This run uses the ASAP7 PDK with modified .lib files. The gates' delay, capacitance and power values were changed, so the results differ from those of the original ASAP7. The other PDK files (.lef, .gds, wire RC) are unchanged.

## src/rtl/jt900h_dmpctl_if.sv

```systemverilog
// Dump-port and byte-stream bundle between jt900h_dmpctl, the CPU register file and the stream sink.
// master: the dump controller; slave: register file plus sink side.
interface jt900h_dmpctl_if #(parameter int AW = 8);
    logic [AW-1:0] dmp_addr;
    logic [7:0]    dmp_dout;
    logic [7:0]    st_data;
    logic          st_valid;
    logic          st_ready;
    logic          st_last;

    modport master (output dmp_addr, st_data, st_valid, st_last,
                    input  dmp_dout, st_ready);
    modport slave  (input  dmp_addr, st_data, st_valid, st_last,
                    output dmp_dout, st_ready);
endinterface

```

## src/rtl/jt900h_dmpctl.sv

```systemverilog
// Register-dump controller: arbitrates two dump requesters, halts the CPU and streams the register file bytewise.
// Optional JT900H_DMPCTL_CHKSUM_EN appends a two's-complement checksum byte after the last register byte.
//
// state | meaning
// IDLE  | no dump; arbitrate pending requests
// HALT  | grant held, waiting for the CPU to acknowledge the freeze
// CAPT  | latch the register byte at dmp_addr onto the stream
// STRM  | byte presented, waiting for the sink handshake
// FIN   | dump complete; release CPU and grant
module jt900h_dmpctl #(
    parameter int DMP_LAST = 81,
    parameter int AW       = 8
) (
    input  logic       clk,
    input  logic       rst_n,
    input  logic       cen,
    input  logic [1:0] req,
    output logic [1:0] gnt,
    output logic       halt,
    input  logic       halted,
    output logic       done,
    output logic       abort,
    jt900h_dmpctl_if.master dmp
);
    typedef enum logic [2:0] {IDLE, HALT, CAPT, STRM, FIN} state_t;

    localparam logic [AW-1:0] ADDR_LAST = AW'(DMP_LAST);

    state_t        state, state_nx;
    logic [1:0]    gnt_nx;
    logic          halt_nx, done_nx, abort_nx;
    logic [AW-1:0] addr, addr_nx;
    logic [7:0]    data, data_nx;
    logic          valid, valid_nx, last, last_nx;
    logic          rr, rr_nx;
    logic          drop, drop_nx;
    logic          req_live, hs;
`ifdef JT900H_DMPCTL_CHKSUM_EN
    logic [7:0]    sum, sum_nx;
    logic          chk, chk_nx;
`endif

    assign req_live     = |(req & gnt);
    assign hs           = valid & dmp.st_ready;
    assign dmp.dmp_addr = addr;
    assign dmp.st_data  = data;
    assign dmp.st_valid = valid;
    assign dmp.st_last  = last;

    always_comb begin
        state_nx = state;
        gnt_nx   = gnt;
        halt_nx  = halt;
        done_nx  = 1'b0;
        abort_nx = 1'b0;
        addr_nx  = addr;
        data_nx  = data;
        valid_nx = valid;
        last_nx  = last;
        rr_nx    = rr;
        drop_nx  = drop;
`ifdef JT900H_DMPCTL_CHKSUM_EN
        sum_nx   = sum;
        chk_nx   = chk;
`endif
        case (state)
            IDLE: begin
                if (|req) begin
                    // rr=1 means requester 1 wins a tie
                    if (req == 2'b11) gnt_nx = rr ? 2'b10 : 2'b01;
                    else              gnt_nx = req;
                    halt_nx  = 1'b1;
                    addr_nx  = '0;
                    drop_nx  = 1'b0;
`ifdef JT900H_DMPCTL_CHKSUM_EN
                    sum_nx   = 8'd0;
                    chk_nx   = 1'b0;
`endif
                    state_nx = HALT;
                end
            end
            HALT: begin
                if (!req_live) begin
                    abort_nx = 1'b1;
                    halt_nx  = 1'b0;
                    gnt_nx   = 2'b00;
                    state_nx = IDLE;
                end else if (halted) begin
                    state_nx = CAPT;
                end
            end
            CAPT: begin
                valid_nx = 1'b1;
`ifdef JT900H_DMPCTL_CHKSUM_EN
                if (chk) begin
                    data_nx = 8'd0 - sum;
                    last_nx = 1'b1;
                end else begin
                    data_nx = dmp.dmp_dout;
                    sum_nx  = sum + dmp.dmp_dout;
                    last_nx = 1'b0;
                end
`else
                data_nx  = dmp.dmp_dout;
                last_nx  = (addr == ADDR_LAST);
`endif
                if (!req_live) drop_nx = 1'b1;
                state_nx = STRM;
            end
            STRM: begin
                // a dropped request is remembered so the presented byte still completes
                if (!req_live) drop_nx = 1'b1;
                if (hs) begin
                    valid_nx = 1'b0;
                    last_nx  = 1'b0;
                    if (last) begin
                        state_nx = FIN;
                    end else if (drop || !req_live) begin
                        abort_nx = 1'b1;
                        halt_nx  = 1'b0;
                        gnt_nx   = 2'b00;
                        addr_nx  = '0;
                        state_nx = IDLE;
                    end else begin
`ifdef JT900H_DMPCTL_CHKSUM_EN
                        if (addr == ADDR_LAST) chk_nx  = 1'b1;
                        else                   addr_nx = addr + AW'(1);
`else
                        addr_nx = addr + AW'(1);
`endif
                        state_nx = CAPT;
                    end
                end
            end
            FIN: begin
                done_nx  = 1'b1;
                halt_nx  = 1'b0;
                gnt_nx   = 2'b00;
                rr_nx    = gnt[0];
                addr_nx  = '0;
                state_nx = IDLE;
            end
            default: state_nx = IDLE;
        endcase
    end

    always_ff @(posedge clk or negedge rst_n) begin
        if (!rst_n) begin
            state <= IDLE;
            gnt   <= 2'b00;
            halt  <= 1'b0;
            done  <= 1'b0;
            abort <= 1'b0;
            addr  <= '0;
            data  <= 8'd0;
            valid <= 1'b0;
            last  <= 1'b0;
            rr    <= 1'b0;
            drop  <= 1'b0;
`ifdef JT900H_DMPCTL_CHKSUM_EN
            sum   <= 8'd0;
            chk   <= 1'b0;
`endif
        end else if (cen) begin
            state <= state_nx;
            gnt   <= gnt_nx;
            halt  <= halt_nx;
            done  <= done_nx;
            abort <= abort_nx;
            addr  <= addr_nx;
            data  <= data_nx;
            valid <= valid_nx;
            last  <= last_nx;
            rr    <= rr_nx;
            drop  <= drop_nx;
`ifdef JT900H_DMPCTL_CHKSUM_EN
            sum   <= sum_nx;
            chk   <= chk_nx;
`endif
        end
    end
endmodule

```

## src/flat_wrapper.sv

```systemverilog
// flat-port wrapper written by rule: the top's interface ports become plain ports
module jt900h_dmpctl_flat 
#(
    parameter int DMP_LAST = 81,
    parameter int AW       = 8
)
  (clk, rst_n, cen, req, gnt, halt, halted, done, abort, dmp_dmp_addr, dmp_st_data, dmp_st_valid, dmp_st_last, dmp_dmp_dout, dmp_st_ready);
  jt900h_dmpctl_if #(.AW(AW)) dmp_i ();
  input  logic clk;
  input  logic rst_n;
  input  logic cen;
  input  logic [1:0] req;
  output logic [1:0] gnt;
  output logic halt;
  input  logic halted;
  output logic done;
  output logic abort;
  output wire logic [$bits(dmp_i.dmp_addr)-1:0] dmp_dmp_addr;
  output wire logic [$bits(dmp_i.st_data)-1:0] dmp_st_data;
  output wire logic [$bits(dmp_i.st_valid)-1:0] dmp_st_valid;
  output wire logic [$bits(dmp_i.st_last)-1:0] dmp_st_last;
  input wire logic [$bits(dmp_i.dmp_dout)-1:0] dmp_dmp_dout;
  input wire logic [$bits(dmp_i.st_ready)-1:0] dmp_st_ready;
  assign dmp_dmp_addr = dmp_i.dmp_addr;
  assign dmp_st_data = dmp_i.st_data;
  assign dmp_st_valid = dmp_i.st_valid;
  assign dmp_st_last = dmp_i.st_last;
  assign dmp_i.dmp_dout = dmp_dmp_dout;
  assign dmp_i.st_ready = dmp_st_ready;
  jt900h_dmpctl #(.DMP_LAST(DMP_LAST), .AW(AW)) u_core (.clk(clk), .rst_n(rst_n), .cen(cen), .req(req), .gnt(gnt), .halt(halt), .halted(halted), .done(done), .abort(abort), .dmp(dmp_i));
endmodule
```

## config.mk

```make
export PLATFORM = asap7
export DESIGN_NAME = jt900h_dmpctl_flat
export DESIGN_NICKNAME = d
export VERILOG_FILES = /design/src/rtl/jt900h_dmpctl_if.sv /design/src/rtl/jt900h_dmpctl.sv /design/src/flat_wrapper.sv
export SDC_FILE = /design/constraint.sdc
export NUM_CORES = 1
export LEC_CHECK = 0
export BC_NLDM_LIB_FILES = /design/modified/asap7sc7p5t_AO_RVT_FF_nldm_211120.lib /design/modified/asap7sc7p5t_INVBUF_RVT_FF_nldm_220122.lib /design/modified/asap7sc7p5t_OA_RVT_FF_nldm_211120.lib /design/modified/asap7sc7p5t_SIMPLE_RVT_FF_nldm_211120.lib /design/modified/asap7sc7p5t_SEQ_RVT_FF_nldm_220123.lib
export BUFFER_PORTS_ARGS = -buffer_cell BUFx3_ASAP7_75t_R
export CAP_MARGIN = 20
export CORE_MARGIN = 0.75
export CORE_UTILIZATION = 50
export CORNER = BC
export DETAILED_ROUTE_END_ITERATION = 7
export PLACE_DENSITY = 0.84
export SYNTH_ARGS = -nofsm -noshare
export SYNTH_HDL_FRONTEND = slang
export SYNTH_SLANG_ARGS = --single-unit
export TNS_END_PERCENT = 30
```

## constraint.sdc

```tcl
# times in ps, capacitances in fF
create_clock -name clk -period 420 [get_ports clk]
set_input_delay 42 -clock clk [delete_from_list [all_inputs] [get_ports clk]]
set_output_delay 42 -clock clk [all_outputs]
set_load 3 [all_outputs]
```

## asap7_excerpts/config.mk

```make
# Excerpt of asap7/config.mk
# A value set with ?= is a default, which the design's own settings replace.
export DONT_USE_CELLS          = *x1p*_ASAP7* *xp*_ASAP7*
export DONT_USE_CELLS          += SDF* ICG*
export MIN_ROUTING_LAYER       ?= M2
export MIN_CLK_ROUTING_LAYER   ?= M4
export MAX_ROUTING_LAYER       ?= M7
```

## asap7_excerpts/tech.lef

```lef
# Excerpt of asap7/lef/asap7_tech_1x_201209.lef
LAYER M1
  TYPE ROUTING ;
  DIRECTION VERTICAL ;
  PITCH 0.036 ;
  WIDTH 0.018 ;
END M1
LAYER M2
  TYPE ROUTING ;
  DIRECTION HORIZONTAL ;
  WIDTH 0.018 ;
  PITCH 0.045 0.036 ;
END M2
LAYER M3
  TYPE ROUTING ;
  DIRECTION VERTICAL ;
  PITCH 0.036 ;
  WIDTH 0.018 ;
END M3
LAYER M4
  TYPE ROUTING ;
  DIRECTION HORIZONTAL ;
  PITCH 0.048 ;
  WIDTH 0.024 ;
END M4
LAYER M5
  TYPE ROUTING ;
  DIRECTION VERTICAL ;
  PITCH 0.048 ;
  WIDTH 0.024 ;
END M5
LAYER M6
  TYPE ROUTING ;
  DIRECTION HORIZONTAL ;
  PITCH 0.064 ;
  WIDTH 0.032 ;
END M6
LAYER M7
  TYPE ROUTING ;
  DIRECTION VERTICAL ;
  PITCH 0.064 ;
  WIDTH 0.032 ;
  TYPE ROUTING ;
  DIRECTION VERTICAL ;
END M7
# Excerpt of asap7/lef/asap7sc7p5t_28_R_1x_220121a.lef
SITE asap7sc7p5t
  CLASS CORE ;
  SIZE 0.054 BY 0.270 ;
END asap7sc7p5t
```

## asap7_excerpts/setRC.tcl

```tcl
# Excerpt of asap7/setRC.tcl
# kohm/um and fF/um, for estimates until the routed wires are extracted.
set_layer_rc -layer M2 -resistance 4.62311E-02 -capacitance 1.84542E-01
set_layer_rc -layer M3 -resistance 3.63251E-02 -capacitance 1.53955E-01
set_layer_rc -layer M4 -resistance 2.03083E-02 -capacitance 1.89434E-01
set_layer_rc -layer M5 -resistance 1.93005E-02 -capacitance 1.71593E-01
set_layer_rc -layer M6 -resistance 1.18619E-02 -capacitance 1.76146E-01
set_layer_rc -layer M7 -resistance 1.25311E-02 -capacitance 1.47030E-01
set_wire_rc -signal -resistance 3.23151E-02 -capacitance 1.73323E-01
set_wire_rc -clock -resistance 5.13971E-02 -capacitance 1.44549E-01
```

## asap7_excerpts/modified/cells.lib

```liberty
/* modified .lib: these are not the original PDK's values */
/* Excerpt of the modified library that the flow read. It holds, for a selection of cell families,
   the type with the most instances after synthesis (run 1). Some cells of the worst setup path
   after synthesis (run 1) are included. Some of that path's arcs have their delay table, with only
   the index points near the path's slews and loads. Of an arc's conditions, only those that set its
   delay on the path are kept. Further tables are examples, with their first few index points only.
   All files have the units and conditions of the first. Everything else is left out. */
/* /design/modified/asap7sc7p5t_AO_RVT_FF_nldm_211120.lib (modified) */
library (asap7sc7p5t_AO_RVT_FF_nldm_211120) {
  delay_model : table_lookup;
  capacitive_load_unit (1,ff);
  leakage_power_unit : "1pW";
  time_unit : "1ps";
  voltage_unit : "1V";
  nom_voltage : 0.77;
  lu_table_template (delay_template_7x7_x1) {
    variable_1 : input_net_transition;
    variable_2 : total_output_net_capacitance;
  }
  power_lut_template (power_template_7x7_x1) {
    variable_1 : input_transition_time;
    variable_2 : total_output_net_capacitance;
  }
  cell (AO21x1_ASAP7_75t_R) {
    area : 0.08748;
    leakage_power () {
      value : 102.519;
    }
    pin (Y) {
      direction : output;
      function : "(A1 * A2) + (B)";
      max_capacitance : 46.08;
      internal_power () {
        related_pin : "B";
        when : "(!A1 * !A2)";
        rise_power (power_template_7x7_x1) {
          index_1 ("5, 10");
          index_2 ("0.72, 1.44, 2.88");
          values ( \
            "0.22795, 0.238674, 0.247974", \
            "0.217005, 0.225829, 0.235455" \
          );
        }
      }
    }
    pin (A1) {
      direction : input;
      capacitance : 0.409205;
    }
    pin (A2) {
      direction : input;
      capacitance : 0.418554;
    }
    pin (B) {
      direction : input;
      capacitance : 0.418746;
    }
  }
  cell (AO22x2_ASAP7_75t_R) {
    area : 0.1458;
    pin (Y) {
      direction : output;
      function : "(A1 * A2) + (B1 * B2)";
      max_capacitance : 92.16;
      timing () {
        related_pin : "B2";
        timing_sense : positive_unate;
        timing_type : combinational;
        when : "(!A1 * A2 * B1)";
        cell_rise (delay_template_7x7_x1) {
          index_1 ("20, 40");
          index_2 ("1.44, 2.88");
          values ( \
            "33.6885, 38.1081", \
            "40.3439, 44.8772" \
          );
        }
      }
    }
    pin (A1) {
      direction : input;
      capacitance : 0.377985;
    }
    pin (A2) {
      direction : input;
      capacitance : 0.410812;
    }
    pin (B1) {
      direction : input;
      capacitance : 0.402191;
    }
    pin (B2) {
      direction : input;
      capacitance : 0.428186;
    }
  }
}
/* /design/modified/asap7sc7p5t_INVBUF_RVT_FF_nldm_220122.lib (modified) */
library (asap7sc7p5t_INVBUF_RVT_FF_nldm_211120) {
  lu_table_template (delay_template_7x7_x1) {
    variable_1 : input_net_transition;
    variable_2 : total_output_net_capacitance;
  }
  cell (BUFx2_ASAP7_75t_R) {
    area : 0.0729;
    leakage_power () {
      value : 97.416;
    }
    pin (Y) {
      direction : output;
      function : "A";
      max_capacitance : 92.16;
    }
    pin (A) {
      direction : input;
      capacitance : 0.530879;
    }
  }
  cell (BUFx3_ASAP7_75t_R) {
    area : 0.08748;
    pin (Y) {
      direction : output;
      function : "A";
      max_capacitance : 92.16;
      timing () {
        related_pin : "A";
        timing_sense : positive_unate;
        timing_type : combinational;
        cell_rise (delay_template_7x7_x1) {
          index_1 ("10, 20");
          index_2 ("1.44, 2.88");
          values ( \
            "20.7419, 23.3486", \
            "25.0043, 27.6421" \
          );
        }
      }
    }
    pin (A) {
      direction : input;
      capacitance : 0.638032;
    }
  }
  cell (INVx1_ASAP7_75t_R) {
    area : 0.04374;
    leakage_power () {
      value : 25.1145;
    }
    pin (Y) {
      direction : output;
      function : "!A";
      max_capacitance : 46.08;
    }
    pin (A) {
      direction : input;
      capacitance : 0.656367;
    }
  }
  cell (INVx4_ASAP7_75t_R) {
    area : 0.08748;
    pin (Y) {
      direction : output;
      function : "!A";
      max_capacitance : 184.32;
      timing () {
        related_pin : "A";
        timing_sense : negative_unate;
        timing_type : combinational;
        cell_rise (delay_template_7x7_x1) {
          index_1 ("10, 20, 40, 80");
          index_2 ("2.88, 5.76");
          values ( \
            "9.24091, 12.5599", \
            "12.1324, 16.4708", \
            "16.0779, 21.8094", \
            "21.5493, 29.377" \
          );
        }
      }
    }
    pin (A) {
      direction : input;
      capacitance : 2.48957;
    }
  }
}
/* /design/modified/asap7sc7p5t_OA_RVT_FF_nldm_211120.lib (modified) */
library (asap7sc7p5t_OA_RVT_FF_nldm_211120) {
  lu_table_template (delay_template_7x7_x1) {
    variable_1 : input_net_transition;
    variable_2 : total_output_net_capacitance;
  }
  cell (OA21x2_ASAP7_75t_R) {
    area : 0.10206;
    leakage_power () {
      value : 99.4501;
    }
    pin (Y) {
      direction : output;
      function : "(A1 * B) + (A2 * B)";
      max_capacitance : 92.16;
      timing () {
        related_pin : "A1";
        timing_sense : positive_unate;
        timing_type : combinational;
        cell_rise (delay_template_7x7_x1) {
          index_1 ("5, 10, 20");
          index_2 ("1.44, 2.88, 5.76");
          values ( \
            "16.8847, 19.6166, 24.2962", \
            "18.4624, 21.195, 25.8709", \
            "21.4873, 24.1917, 28.8581" \
          );
        }
      }
    }
    pin (A1) {
      direction : input;
      capacitance : 0.51942;
    }
    pin (A2) {
      direction : input;
      capacitance : 0.544732;
    }
    pin (B) {
      direction : input;
      capacitance : 0.53451;
    }
  }
}
/* /design/modified/asap7sc7p5t_SIMPLE_RVT_FF_nldm_211120.lib (modified) */
library (asap7sc7p5t_SIMPLE_RVT_FF_nldm_250407) {
  lu_table_template (delay_template_7x7) {
    variable_1 : input_net_transition;
    variable_2 : total_output_net_capacitance;
  }
  power_lut_template (power_template_7x7) {
    variable_1 : input_transition_time;
    variable_2 : total_output_net_capacitance;
  }
  cell (AND3x1_ASAP7_75t_R) {
    area : 0.08748;
    cell_leakage_power : 68.3512;
    leakage_power () {
      value : 68.3512;
    }
    pin (Y) {
      direction : output;
      function : "(A * B * C)";
      max_capacitance : 46.08;
      internal_power () {
        related_pin : "C";
        rise_power (power_template_7x7) {
          index_1 ("5, 10, 20");
          index_2 ("0.72, 1.44");
          values ( \
            "0.55043, 0.565378", \
            "0.534199, 0.548986", \
            "0.519141, 0.528814" \
          );
        }
      }
    }
    pin (A) {
      direction : input;
      capacitance : 0.640256;
    }
    pin (B) {
      direction : input;
      capacitance : 0.600198;
    }
    pin (C) {
      direction : input;
      capacitance : 0.632509;
    }
  }
  cell (AND5x2_ASAP7_75t_R) {
    area : 0.2916;
    pin (Y) {
      direction : output;
      function : "(A * B * C * D * E)";
      max_capacitance : 368.64;
      timing () {
        related_pin : "E";
        timing_sense : positive_unate;
        timing_type : combinational;
        cell_rise (delay_template_7x7) {
          index_1 ("5, 10, 20, 40");
          index_2 ("5.76, 11.52");
          values ( \
            "52.7734, 66.1309", \
            "53.9749, 67.3375", \
            "55.7866, 69.1488", \
            "58.3772, 71.7644" \
          );
        }
      }
    }
    pin (A) {
      direction : input;
      capacitance : 1.0649;
    }
    pin (B) {
      direction : input;
      capacitance : 1.01783;
    }
    pin (C) {
      direction : input;
      capacitance : 1.04898;
    }
    pin (D) {
      direction : input;
      capacitance : 1.01635;
    }
    pin (E) {
      direction : input;
      capacitance : 1.00486;
    }
  }
  cell (NAND2x1_ASAP7_75t_R) {
    area : 0.08748;
    cell_leakage_power : 103.692;
    leakage_power () {
      value : 103.692;
    }
    pin (Y) {
      direction : output;
      function : "(!A) + (!B)";
      max_capacitance : 46.08;
      timing () {
        related_pin : "A";
        timing_sense : negative_unate;
        timing_type : combinational;
        cell_rise (delay_template_7x7) {
          index_1 ("5, 10");
          index_2 ("0.72, 1.44, 2.88");
          values ( \
            "8.53043, 10.7329, 15.0142", \
            "10.3334, 12.549, 16.8595" \
          );
        }
      }
    }
    pin (A) {
      direction : input;
      capacitance : 1.00345;
    }
    pin (B) {
      direction : input;
      capacitance : 1.00491;
    }
  }
  cell (NOR2x1_ASAP7_75t_R) {
    area : 0.08748;
    cell_leakage_power : 42.2031;
    leakage_power () {
      value : 42.2031;
    }
    pin (Y) {
      direction : output;
      function : "(!A * !B)";
      max_capacitance : 46.08;
      timing () {
        related_pin : "A";
        timing_sense : negative_unate;
        timing_type : combinational;
        cell_rise (delay_template_7x7) {
          index_1 ("5, 10, 20");
          index_2 ("0.72, 1.44, 2.88");
          values ( \
            "8.78647, 11.2328, 16.0174", \
            "10.3647, 12.8891, 17.6977", \
            "12.398, 15.4077, 20.7508" \
          );
        }
      }
    }
    pin (A) {
      direction : input;
      capacitance : 0.773502;
    }
    pin (B) {
      direction : input;
      capacitance : 0.783975;
    }
  }
  cell (OR3x1_ASAP7_75t_R) {
    area : 0.08748;
    cell_leakage_power : 88.8242;
    leakage_power () {
      value : 88.8242;
    }
    pin (Y) {
      direction : output;
      function : "(A) + (B) + (C)";
      max_capacitance : 46.08;
      timing () {
        related_pin : "A";
        timing_sense : positive_unate;
        timing_type : combinational;
        cell_rise (delay_template_7x7) {
          index_1 ("5, 10");
          index_2 ("0.72, 1.44, 2.88");
          values ( \
            "10.385, 12.5487, 16.6044", \
            "11.8479, 14.0144, 18.0779" \
          );
        }
      }
    }
    pin (A) {
      direction : input;
      capacitance : 0.555641;
    }
    pin (B) {
      direction : input;
      capacitance : 0.521209;
    }
    pin (C) {
      direction : input;
      capacitance : 0.549328;
    }
  }
  cell (TIEHIx1_ASAP7_75t_R) {
    area : 0.04374;
    cell_leakage_power : 1.26268;
    leakage_power () {
      value : 1.26268;
    }
    pin (H) {
      direction : output;
      function : "1";
    }
  }
}
/* /design/modified/asap7sc7p5t_SEQ_RVT_FF_nldm_220123.lib (modified) */
library (asap7sc7p5t_SEQ_RVT_FF_nldm_220123) {
  lu_table_template (delay_template_7x7) {
    variable_1 : input_net_transition;
    variable_2 : total_output_net_capacitance;
  }
  power_lut_template (passive_power_template_7x1) {
    variable_1 : input_transition_time;
  }
  cell (DFFASRHQNx1_ASAP7_75t_R) {
    area : 0.37908;
    leakage_power () {
      value : 169.697;
    }
    pin (QN) {
      direction : output;
      function : "IQN";
      max_capacitance : 46.08;
      timing () {
        related_pin : "CLK";
        timing_sense : non_unate;
        timing_type : rising_edge;
        cell_fall (delay_template_7x7) {
          index_1 ("5, 10, 20");
          index_2 ("0.72, 1.44, 2.88");
          values ( \
            "48.2096, 53.3817, 61.7187", \
            "50.2321, 55.4108, 63.7487", \
            "53.931, 59.1015, 67.4508" \
          );
        }
      }
    }
    pin (CLK) {
      direction : input;
      capacitance : 0.472963;
      internal_power () {
        when : "(!D * !RESETN * !SETN * !QN)";
        rise_power (passive_power_template_7x1) {
          index_1 ("5, 10");
          values ( \
            "0.438195, 0.431855" \
          );
        }
      }
    }
    pin (D) {
      direction : input;
      capacitance : 0.586023;
    }
    pin (RESETN) {
      direction : input;
      capacitance : 0.754734;
    }
    pin (SETN) {
      direction : input;
      capacitance : 1.09459;
    }
    ff (IQN,IQNN) {
      clear : "!SETN";
      clocked_on : "CLK";
      next_state : "!D";
      preset : "!RESETN";
    }
  }
}
```

Results with the modified .lib:
# Cells and area after synthesis (run 1), for the excerpt's cell types
[synth_cell_usage] cell="DFFASRHQNx1" n=28 area_um2=10.614
[synth_cell_usage] cell="INVx1" n=27 area_um2=1.181
[synth_cell_usage] cell="AO21x1" n=17 area_um2=1.487
[synth_cell_usage] cell="AND3x1" n=15 area_um2=1.312
[synth_cell_usage] cell="BUFx2" n=13 area_um2=0.948
[synth_cell_usage] cell="OA21x2" n=11 area_um2=1.123
[synth_cell_usage] cell="NAND2x1" n=11 area_um2=0.962
[synth_cell_usage] cell="OR3x1" n=5 area_um2=0.437
[synth_cell_usage] cell="BUFx3" n=3 area_um2=0.262
[synth_cell_usage] cell="NOR2x1" n=3 area_um2=0.262
[synth_cell_usage] cell="INVx4" n=2 area_um2=0.175
[synth_cell_usage] cell="AND5x2" n=1 area_um2=0.292
[synth_cell_usage] cell="AO22x2" n=1 area_um2=0.146
[synth_cell_usage] cell="TIEHIx1" n=1 area_um2=0.044
[synth_cell_usage] cell="other types (24)" n=48 area_um2=6.269
[synth_cell_usage] cell="all cells" n=186 area_um2=25.515

# Worst setup path after synthesis (run 1), arc by arc
# No wires, ideal clock.
[synth_launch] path_kind="reg2reg" launch_clk_at_ps=0.0
[synth_path_arcs] cell="DFFASRHQNx1" pins="CLK to QN" edge_in_out="rise to fall" input_slew_ps=0.0 load_cap_fF=2.49 cell_delay_ps=57.4
[synth_path_arcs] cell="INVx4" pins="A to Y" edge_in_out="fall to rise" input_slew_ps=32.6 load_cap_fF=4.45 cell_delay_ps=17.5
[synth_path_arcs] cell="AO22x2" pins="B2 to Y" edge_in_out="rise to rise" input_slew_ps=21.1 load_cap_fF=1.23 cell_delay_ps=33.4
[synth_path_arcs] cell="BUFx6f" pins="A to Y" edge_in_out="rise to rise" input_slew_ps=14.4 load_cap_fF=4.10 cell_delay_ps=23.1
[synth_path_arcs] cell="AND5x2" pins="E to Y" edge_in_out="rise to rise" input_slew_ps=12.1 load_cap_fF=2.68 cell_delay_ps=47.2
[synth_path_arcs] cell="AND4x1" pins="C to Y" edge_in_out="rise to rise" input_slew_ps=23.9 load_cap_fF=0.41 cell_delay_ps=33.2
[synth_path_arcs] cell="AO21x1" pins="B to Y" edge_in_out="rise to rise" input_slew_ps=13.4 load_cap_fF=0.64 cell_delay_ps=20.7
[synth_path_arcs] cell="BUFx3" pins="A to Y" edge_in_out="rise to rise" input_slew_ps=12.4 load_cap_fF=0.59 cell_delay_ps=20.2
[synth_capture] arrival_time_ps=252.7 required_time_ps=400.5 path_slack_ps=147.8

Results with the modified .lib:
==> impl_metrics.toml, run 1 <==
[outcome]
status = "finished clean"

[worst_setup_path]
crit_path_top_delay_cell = "DFFASRHQNx1"
r2r_start = "u_core.state[2]"
worstReg2RegEnd = "u_core.gnt[0]"
r2r_slack_ps = 130
arrival_ps = 336
cp_cell_sequence = "INVx1, OR4x1, AO21x1, AOI21x1, OA21x2"
path_max_fanout = 12
cp-start-kind = "flip-flop"
ff2ff_path_depth = 5
crit_required_ps = 466
setup.worst_path.start = "u_core.state[2]"
critPathCaptureType = "flip-flop"
worst-setup-path-type = "reg -> reg"
slowest_delay_ps = 104

[finish]
final_area_um2 = 30.3
fin_nets = 255
fin_util = 0.606
final_cells = 291
fillers = 283
regArea_um2 = 10.6
multiInputGateArea_um2 = 11.6
n_antenna_cell = 0
area_delta_synth_final_pct = 18.9
drive_gt1_frac = 0.326

[detailed_routing]
vias = 1854
ant_nets = 0
via_per_inst = 6.37
wirelength_um = 451
wl_per_cell_um = 1.55
dr.first_iter.drc_count = 42
dr.pass1.iters = 4
drc = 0

[place]
io_buffers = 37
place_congestion = 0.533
hpwl_um = 354
dp_cells = 282
placedInstanceArea_um2 = 29.7

[synthesis]
yosys.area_share.simple = 0.209
synth_comb_area_leader = "compound AO/OA/AOI/OAI gates"
synth.largest_area_cell = "DFFASRHQNx1"
yosys_most_used_dff = "DFFASRHQNx1"
synthCells = 186
synth_compound_area_frac = 0.246
ys_seq_area_frac = 0.416
synth_top_area_frac = 0.416
synth_area_leaders = "DFFASRHQNx1 42%, AO21x1 5.8%, AND3x1 5.1%"
async_reset_ff_frac = 1.00
netlist_area_um2 = 25.5
synth_fa_ha_area_frac = 0
yosysWarnings = 1
yosysUniqueCellTypes = 38
synth-xor-area-share = 0
avgSynthCellArea_um2 = 0.137
synth_seq_cells = 28

[global_route]
grt_pass1_vias = 1754
grt_use_total = 0.0784
grt_pass1_wl_um = 771
overflow = 0
grt_max_degree = 29

[floorplan]
fp.dieH_um = 8.64
start_util = 0.510
coreArea_um2 = 50.0
num_rows = 26
ioPinCount = 38
fp.dieW_um = 8.64
die_area_um2 = 74.7

[clocking]
h-tree-depth = 1
cts.clk_slew.worst_paths_ps = 51
cts.repair.resized = 0
cts_setup_buffers = 0
root_buffer = "BUFx2"
cts_buffers = 3
hold_buffers = 4
clockBufferDepth = 2
clkSinkCount = 28
clock_latency_ps = 62
tritoncts = "built"

[worst_hold_path]
hold_end = "u_core.dmp.st_data[2]"
hp-start = "dmp_dmp_dout[2]"
holdPathStages = 3
hold_path_class = "in -> reg"

[sta]
hold_violations = 0
setup_viol = 0
tns_ps = 0
clock_skew_ps = 5.79
min_period_ps = 290
fin_crit_sh = 0.691
max_freq_ghz = 3.45
report.final.slew_viol_count = 0
whs_ps = 7.97
rsz0062_at_grt = "false"
slew_headroom = 0.670
worstMarginPinSlew_ps = 106

[power]
max-vdd-ir-drop_mv = 3.75
power_density_mw_per_mm2 = 16600
power_leakage_nw = 15.1

[job]
maxCapViolCount = 0
cells by family after synthesis:
| logic type | Yosys count |
|---|---|
| simple gates | 55 |
| compound gates | 52 |
| buf+inv | 50 |
| flops | 28 |
| other cells | 1 |
cells in the mapped netlist (2+ instances only):
cell type	n
BUFx6f	3
OR4x1	4
NOR2x1	3
AOI21x1	4
AND3x1	15
NAND2x1	11
AO31x2	3
OR3x2	2
OA21x2	11
AND2x2	4
AND4x1	5
DFFASRHQNx1	28
OR3x1	5
INVx4	2
OAI21x1	6
AO21x1	17
AO221x1	2
BUFx3	3
INVx1	27
BUFx2	13
placed cells by master, fill, tap and decap left out:
cell type    count
AOI211x1         1
OR3x2            2
AND4x1           5
OR3x1            5
OA31x2           1
AND2x2           4
AO221x1          2
AOI22x1          1
INVx1           27
AND5x1           1
OR2x2            1
OA33x2           1
INVx6            1
NOR2x1           3
INVx4            2
INVx3            1
AND5x2           1
AO22x2           1
TIEHIx1         28
AND4x2           1
OAI21x1          6
AO21x1          17
OA21x2          11
AO22x1           1
BUFx3           37
AO211x2          1
DFFASRHQNx1     28
OR4x1            4
AO31x2           3
AOI221x1         1
OR4x2            1
AOI21x1          4
BUFx2            8
NOR3x1           1
AND3x1          15
OA211x2          1
NAND2x1         11
stage by stage:
step / setup WS, ps / power [mW]
2_1_floorplan: 148 / 0.429
3_3_place_gp: 147 / 0.457
3_5_place_dp: 142 / 0.459
4_1_cts: 132 / 0.505
5_1_grt: 116 / 0.522
6_report: 130 / 0.503
state kept, by name, indices dropped and copies added, names as in the netlist:
register and flops:
u_core.dmp.st_data 8, u_core.dmp.st_valid 1, u_core.drop 1, u_core.done 1
u_core.state 3, u_core.dmp.dmp_addr 8, u_core.dmp.st_last 1, u_core.abort 1
u_core.gnt 2, u_core.rr 1, u_core.halt 1
worst max-delay path by stage:
| stage | slack (ps) | to | depth (start not counted) |
|---|---|---|---|
| after floorplan | 148 | u_core.dmp.dmp_addr[1] | 7 |
| final | 130 | u_core.gnt[0] | 5 |
| after detailed placement | 142 | u_core.gnt[0] | 5 |
| after CTS | 132 | u_core.gnt[0] | 5 |
| after global routing | 116 | u_core.gnt[0] | 5 |
| after global placement | 147 | u_core.halt | 5 |
power breakdown:
group	switching [mW]	internal, mW	leakage (nW)	total, mW
clock network	0.0293	0.0159	0.184	0.0452
logic	0.113	0.159	12.1	0.272
registers	0.0256	0.159	2.72	0.185
worst max-delay path, delay by kind of cell, from the launching register on:
family,cells,cell delay (ps)
DFF,1,104
AOI/OAI and AO/OA,3,97
and+or+nand+nor,1,44
buffers and inverters,1,30
cell type report:
type                            count  area share
Multi-Input combinational cell    107       0.383
Sequential cell                    28       0.350
Timing Repair Buffer               42       0.119
Tap cell                           52      0.0500
Inverter                           30      0.0485
Tie cell                           28      0.0404
Clock buffer                        3     0.00721
Clock inverter                      1     0.00240
per-layer routing:
metal / up-vias / routed length [µm] / part of all wire / global-route usage
M7: - / 0 / 0 / 0
M6: 0 / 0 / 0 / 0
M5: 0 / 21 / 0.047 / 0.0326
M4: 32 / 46 / 0.10 / 0.0191
M3: 134 / 229 / 0.51 / 0.157
M2: 982 / 154 / 0.34 / 0.173
M1: 706 / - / - / -
No activity file was read; power rests on OpenSTA's default activity.
==> inputs of run 2 (changes only) <==
--- a/config.mk
+++ b/config.mk
@@ -5,6 +5,7 @@
 export SDC_FILE = /design/constraint.sdc
 export NUM_CORES = 1
 export LEC_CHECK = 0
+export ABC_AREA = 1
 export BC_NLDM_LIB_FILES = /design/modified/asap7sc7p5t_AO_RVT_FF_nldm_211120.lib /design/modified/asap7sc7p5t_INVBUF_RVT_FF_nldm_220122.lib /design/modified/asap7sc7p5t_OA_RVT_FF_nldm_211120.lib /design/modified/asap7sc7p5t_SIMPLE_RVT_FF_nldm_211120.lib /design/modified/asap7sc7p5t_SEQ_RVT_FF_nldm_220123.lib
 export BUFFER_PORTS_ARGS = -buffer_cell BUFx3_ASAP7_75t_R
 export CAP_MARGIN = 20
@@ -12,7 +13,7 @@
 export CORE_UTILIZATION = 50
 export CORNER = BC
 export DETAILED_ROUTE_END_ITERATION = 7
-export PLACE_DENSITY = 0.84
+export PLACE_DENSITY = 0.87
 export SYNTH_ARGS = -nofsm -noshare
 export SYNTH_HDL_FRONTEND = slang
 export SYNTH_SLANG_ARGS = --single-unit
==> constraint.sdc (replaced) <==
# times in ps, capacitances in fF
create_clock -name clk -period 260 [get_ports clk]
set_input_delay 26 -clock clk [delete_from_list [all_inputs] [get_ports clk]]
set_output_delay 26 -clock clk [all_outputs]
set_load 3 [all_outputs]
Results with the modified .lib:
==> impl_metrics.toml, run 2 <==
[clocking]
tritoncts = "built"
clockBufferDepth = 2
clock_latency_ps = 62
cts.clk_slew.worst_paths_ps = 55
root_buffer = "BUFx2"
cts_buffers = 3
h-tree-depth = 1
clkSinkCount = 28

[finish]
regArea_um2 = 10.6
fillers = 280
drive_gt1_frac = 0.348
n_antenna_cell = 0
final_cell_mix = "41 x BUFx3, 35 x OAI21x1, 33 x NAND2x1"
layout.cells.most_common = "BUFx3"
area_delta_synth_final_pct = 28.8
multiInputGateArea_um2 = 14.0
fin_nets = 306

[synthesis]
ys_seq_area_frac = 0.391
yosys.cell_count.top_type = "OAI21x1"
synthCells = 199
yosysWarnings = 1
synth_area_leaders = "DFFASRHQNx1 39%, OAI21x1 15%, NAND2x1 10%"
avgSynthCellArea_um2 = 0.137
synth.largest_area_cell = "DFFASRHQNx1"
yosysUniqueCellTypes = 27
synth_seq_cells = 28
yosys_most_used_dff = "DFFASRHQNx1"
synth_common_cells = "35 x OAI21x1, 32 x INVx1, 32 x NAND2x1, 28 x DFFASRHQNx1, 14 x NOR2x1"
synth_top_area_frac = 0.391
netlist_area_um2 = 27.2
async_reset_ff_frac = 1.00

[place]
pre_cts_ws_ps = 19.1
place_congestion = 0.541
hpwl_um = 372
io_buffers = 37

[floorplan]
coreArea_um2 = 53.5
fp.dieH_um = 8.87
start_util = 0.508
num_rows = 27
ioPinCount = 38
fp.dieW_um = 8.87
die_area_um2 = 78.7

[sta]
report.final.slew_viol_count = 0
worstMarginPinSlew_ps = 136
rsz0062_at_grt = "false"
min_period_ps = 248
max_freq_ghz = 4.03
fin_ws_ps = 12.0
clock_skew_ps = 6.93
tns_ps = 0
hold_violations = 0
setup_viol = 0
slew_headroom = 0.576
fin_crit_sh = 0.954

[worst_setup_path]
r2r_start = "u_core.state[0]"
path_max_fanout = 5
crit_required_ps = 303
r2r_slack_ps = 12
ff2ff_path_depth = 7
worstReg2RegEnd = "u_core.gnt[0]"
arrival_ps = 291
cp-start-kind = "flip-flop"
worst-setup-path-type = "reg -> reg"
setup.worst_path.start = "u_core.state[0]"
critPathCaptureType = "flip-flop"

[worst_hold_path]
hp-start = "cen"
hold_path_class = "in -> reg"
hold_end = "u_core.abort"
holdPathStages = 4

[detailed_routing]
wl_m4_um = 46
drc = 0
vias = 1962
dr.first_iter.drc_count = 32
via_per_inst = 5.70
dr.pass1.iters = 4
wl_per_cell_um = 1.46
ant_nets = 0
wl_m2_um = 177
wl_m3_um = 256
wirelength_um = 503

[global_route]
grt_pass1_wl_um = 839
grt_max_degree = 29
grt_use_total = 0.0822
overflow = 0
grt_pass1_vias = 1976

[power]
max-vdd-ir-drop_mv = 7.81
power_density_mw_per_mm2 = 25800
power_leakage_nw = 19.4

[outcome]
status = "finished clean"

[job]
maxCapViolCount = 0
==> run 2: worst max path at each step <==
stage                                       end  cells after the start
final                             u_core.gnt[0]                      7
after global routing              u_core.gnt[0]                      7
after CTS                         u_core.gnt[0]                      7
after detailed placement          u_core.gnt[1]                      7
after global placement            u_core.gnt[0]                      7
after floorplan           u_core.dmp.st_data[0]                      7
==> run 2: worst max-delay path, stage by stage, from the launching register on <==
cell	delay [ps]
DFFASRHQNx1	96
INVx6	25
NAND2x2	13
NOR2x1	19
NAND2x1	21
NAND2x2	23
NOR3x2	19
OAI21x1	12
==> run 2: where the power goes <==
| part | leakage [nW] | internal [mW] | switching (mW) |
|---|---|---|---|
| sequential | 2.77 | 0.264 | 0.0450 |
| clock | 0.184 | 0.0256 | 0.0481 |
| combinational | 16.4 | 0.279 | 0.242 |
==> run 2: logic make-up (layout without fill, tap and decap cells) <==
group / Yosys count / in the layout / share of synthesized area
flops: 28 / 28 / 0.391
xor+xnor: 2 / 2 / 0.0118
other cells: 1 / 28 / 0.00161
buf+inv: 45 / 108 / 0.0950
compound gates: 51 / 51 / 0.212
simple gates: 72 / 73 / 0.289
==> run 2: stage by stage <==
step,hold WS [ps],util,cells,cell area (µm²),power [mW]
floorplan,3.69,-,226,28.4,0.715
global placement,41.2,0.614,315,32.8,0.812
detailed placement,42.0,0.614,315,32.8,0.817
CTS,0.440,0.650,342,34.8,0.898
global route,0.134,0.654,344,35.0,0.933
finish,2.72,0.654,344,35.0,0.904
==> run 2: layout make-up <==
type	count	share of cell area
inverters	40	0.0575
tie cells	28	0.0350
flip-flops and latches	28	0.303
clock inverters	1	0.00208
multi-input cells	126	0.401
well taps	54	0.0450
clock buffers	3	0.00625
repair buffers	64	0.150
==> run 2: timing repair <==
item,4_1_cts,5_1_grt
hold buffers,23,0
endpoints found under the setup margin,0,5
hold endpoints to repair,40,0
gates resized for setup,0,1
setup buffers,0,1
==> run 2: layer usage <==
layer,share of wire,global-route usage
M6,0,0
M7,0,0
M4,0.091,0.0175
M5,0.042,0.0294
M2,0.35,0.178
M3,0.51,0.174
==> inputs of run 3 (changes only) <==
--- a/config.mk
+++ b/config.mk
@@ -14,6 +14,7 @@
 export CORNER = BC
 export DETAILED_ROUTE_END_ITERATION = 7
 export PLACE_DENSITY = 0.87
+export SETUP_SLACK_MARGIN = 30.0
 export SYNTH_ARGS = -nofsm -noshare
 export SYNTH_HDL_FRONTEND = slang
 export SYNTH_SLANG_ARGS = --single-unit
==> constraint.sdc (replaced) <==
# times in ps, capacitances in fF
create_clock -name clk -period 260 [get_ports clk]
set_input_delay 26 -clock clk [delete_from_list [all_inputs] [get_ports clk]]
set_output_delay 26 -clock clk [all_outputs]
set_load 2 [all_outputs]
Results with the modified .lib:
==> impl_metrics.toml, run 3 (synthesized netlist as in run 2, its figures left out) <==
[power]
p_int_mw = 0.618
power.share.sequential = 0.325
pwr-share-comb = 0.596
power_density_mw_per_mm2 = 26200
power_leakage_nw = 20.9
p_sw_frac = 0.353
p_clk_frac = 0.079
p_switching_mw = 0.337
max-vdd-ir-drop_mv = 7.79

[worst_setup_path]
path_max_fanout = 5
worstReg2RegEnd = "u_core.halt"
cp-start-kind = "flip-flop"
critPathCaptureType = "flip-flop"
r2r_slack_ps = 17
r2r_start = "u_core.state[2]"
crit_required_ps = 303
arrival_ps = 286
ff2ff_path_depth = 7
worst-setup-path-type = "reg -> reg"

[clocking]
clkSinkCount = 28
h-tree-depth = 1
clockBufferDepth = 2
cts_buffers = 3
root_buffer = "BUFx2"
clock_latency_ps = 63
cts.clk_slew.worst_paths_ps = 57
tritoncts = "built"

[finish]
final_area_um2 = 36.4
n_antenna_cell = 0
fin_nets = 319
drive_gt1_frac = 0.386
final_cell_mix = "51 x BUFx3, 35 x OAI21x1, 32 x NAND2x1"
area_delta_synth_final_pct = 34.0
fin_util = 0.680
layout.cells.most_common = "BUFx3"
fillers = 255

[sta]
tns_ps = 0
report.final.slew_viol_count = 0
rsz0062_at_grt = "true"
hold_violations = 0
whs_ps = 6.42
fin_crit_sh = 0.933
min_period_ps = 243
max_freq_ghz = 4.12
setup_viol = 0
clock_skew_ps = 7.55
slew_headroom = 0.578
worstMarginPinSlew_ps = 135

[place]
io_buffers = 37
place_congestion = 0.536
placedInstanceArea_um2 = 32.8
hpwl_um = 359

[detailed_routing]
top_layer = "M5"
wl_m2_um = 184
dr.pass1.iters = 3
wirelength_um = 515
dr.first_iter.drc_count = 38
ant_nets = 0
wl_m3_um = 272
via_per_inst = 5.74
drc = 0
wl_m4_um = 41
vias = 2049
wl_per_cell_um = 1.44

[floorplan]
die_area_um2 = 78.7
ioPinCount = 38
fp.dieW_um = 8.87
coreArea_um2 = 53.5
fp.dieH_um = 8.87
num_rows = 27
start_util = 0.508

[global_route]
grt_pass1_wl_um = 877
overflow = 0
grt_pass1_vias = 2006
grt_use_total = 0.0870
grt_max_degree = 29

[worst_hold_path]
hold_path_class = "in -> reg"
holdPathStages = 5
hold_end = "u_core.abort"
hp-start = "dmp_st_ready"

[job]
maxCapViolCount = 0

[outcome]
status = "finished clean"
[run 3: cell types whose count changed in the layout (fill, tap and decap cells not counted)]
cell	previous run	this run
BUFx3	41	51
BUFx6f	0	2
NOR2x1	14	12
NOR2x2	5	7
BUFx2	26	27
NAND2x1	33	32
NAND2x2	5	6
[run 3: area by class of cell]
type	instances	area [µm²]	share of cell area
Timing Repair Buffer	77	6.50	0.179
Multi-Input combinational cell	126	14.2	0.390
Inverter	40	2.01	0.0552
Clock inverter	1	0.0729	0.00200
Tie cell	28	1.22	0.0336
Sequential cell	28	10.6	0.291
Tap cell	54	1.57	0.0432
Clock buffer	3	0.219	0.00600
[run 3: worst max-delay path by stage]
stage	from	end	slack (ps)	depth (start not counted)
final	u_core.state[2]	u_core.halt	17	7
after global routing	u_core.state[2]	u_core.halt	13	7
after CTS	u_core.state[2]	u_core.halt	20	7
after detailed placement	u_core.state[2]	u_core.gnt[0]	22	7
after global placement	u_core.state[2]	u_core.gnt[1]	24	7
after floorplan	u_core.state[2]	u_core.dmp.st_data[0]	22	7
[run 3: repair_timing]
action / in CTS / in global routing
hold endpoints to repair: 40 / 1
setup buffers: 11 / 2
hold buffers: 23 / 1
gates cloned: 1 / 0
resized for setup: 3 / 2
pin swaps: 7 / 3
setup endpoints to repair: 21 / 32
[run 3: power by group through the flow]
stage	logic (mW)	clock network, mW	registers (mW)
2_1_floorplan	0.402	0	0.298
3_3_place_gp	0.484	0	0.313
3_5_place_dp	0.487	0	0.314
4_1_cts	0.554	0.0752	0.309
5_1_grt	0.591	0.0801	0.313
6_report	0.569	0.0753	0.310
[run 3: critical path: stages (launching register included)]
cell         delay, ps
DFFASRHQNx1         79
BUFx3               36
NAND3x1             12
OAI21x1             22
INVx2               20
NAND2x2             22
NOR3x2              19
OAI21x1             12
[run 3: stage by stage]
stage	total power, mW	std cells	worst slack, ps
after detailed placement	0.801	315	21.7
after global routing	0.985	357	12.9
after global placement	0.797	315	23.6
after CTS	0.938	354	19.7
final	0.954	357	17.5
after floorplan	0.701	226	22.3
[run 3: per-layer routing]
metal | up-vias | global-route usage
M7 | - | 0
M6 | 0 | 0
M5 | 0 | 0.0216
M4 | 26 | 0.0206
M3 | 118 | 0.190
M2 | 1105 | 0.188
M1 | 800 | -
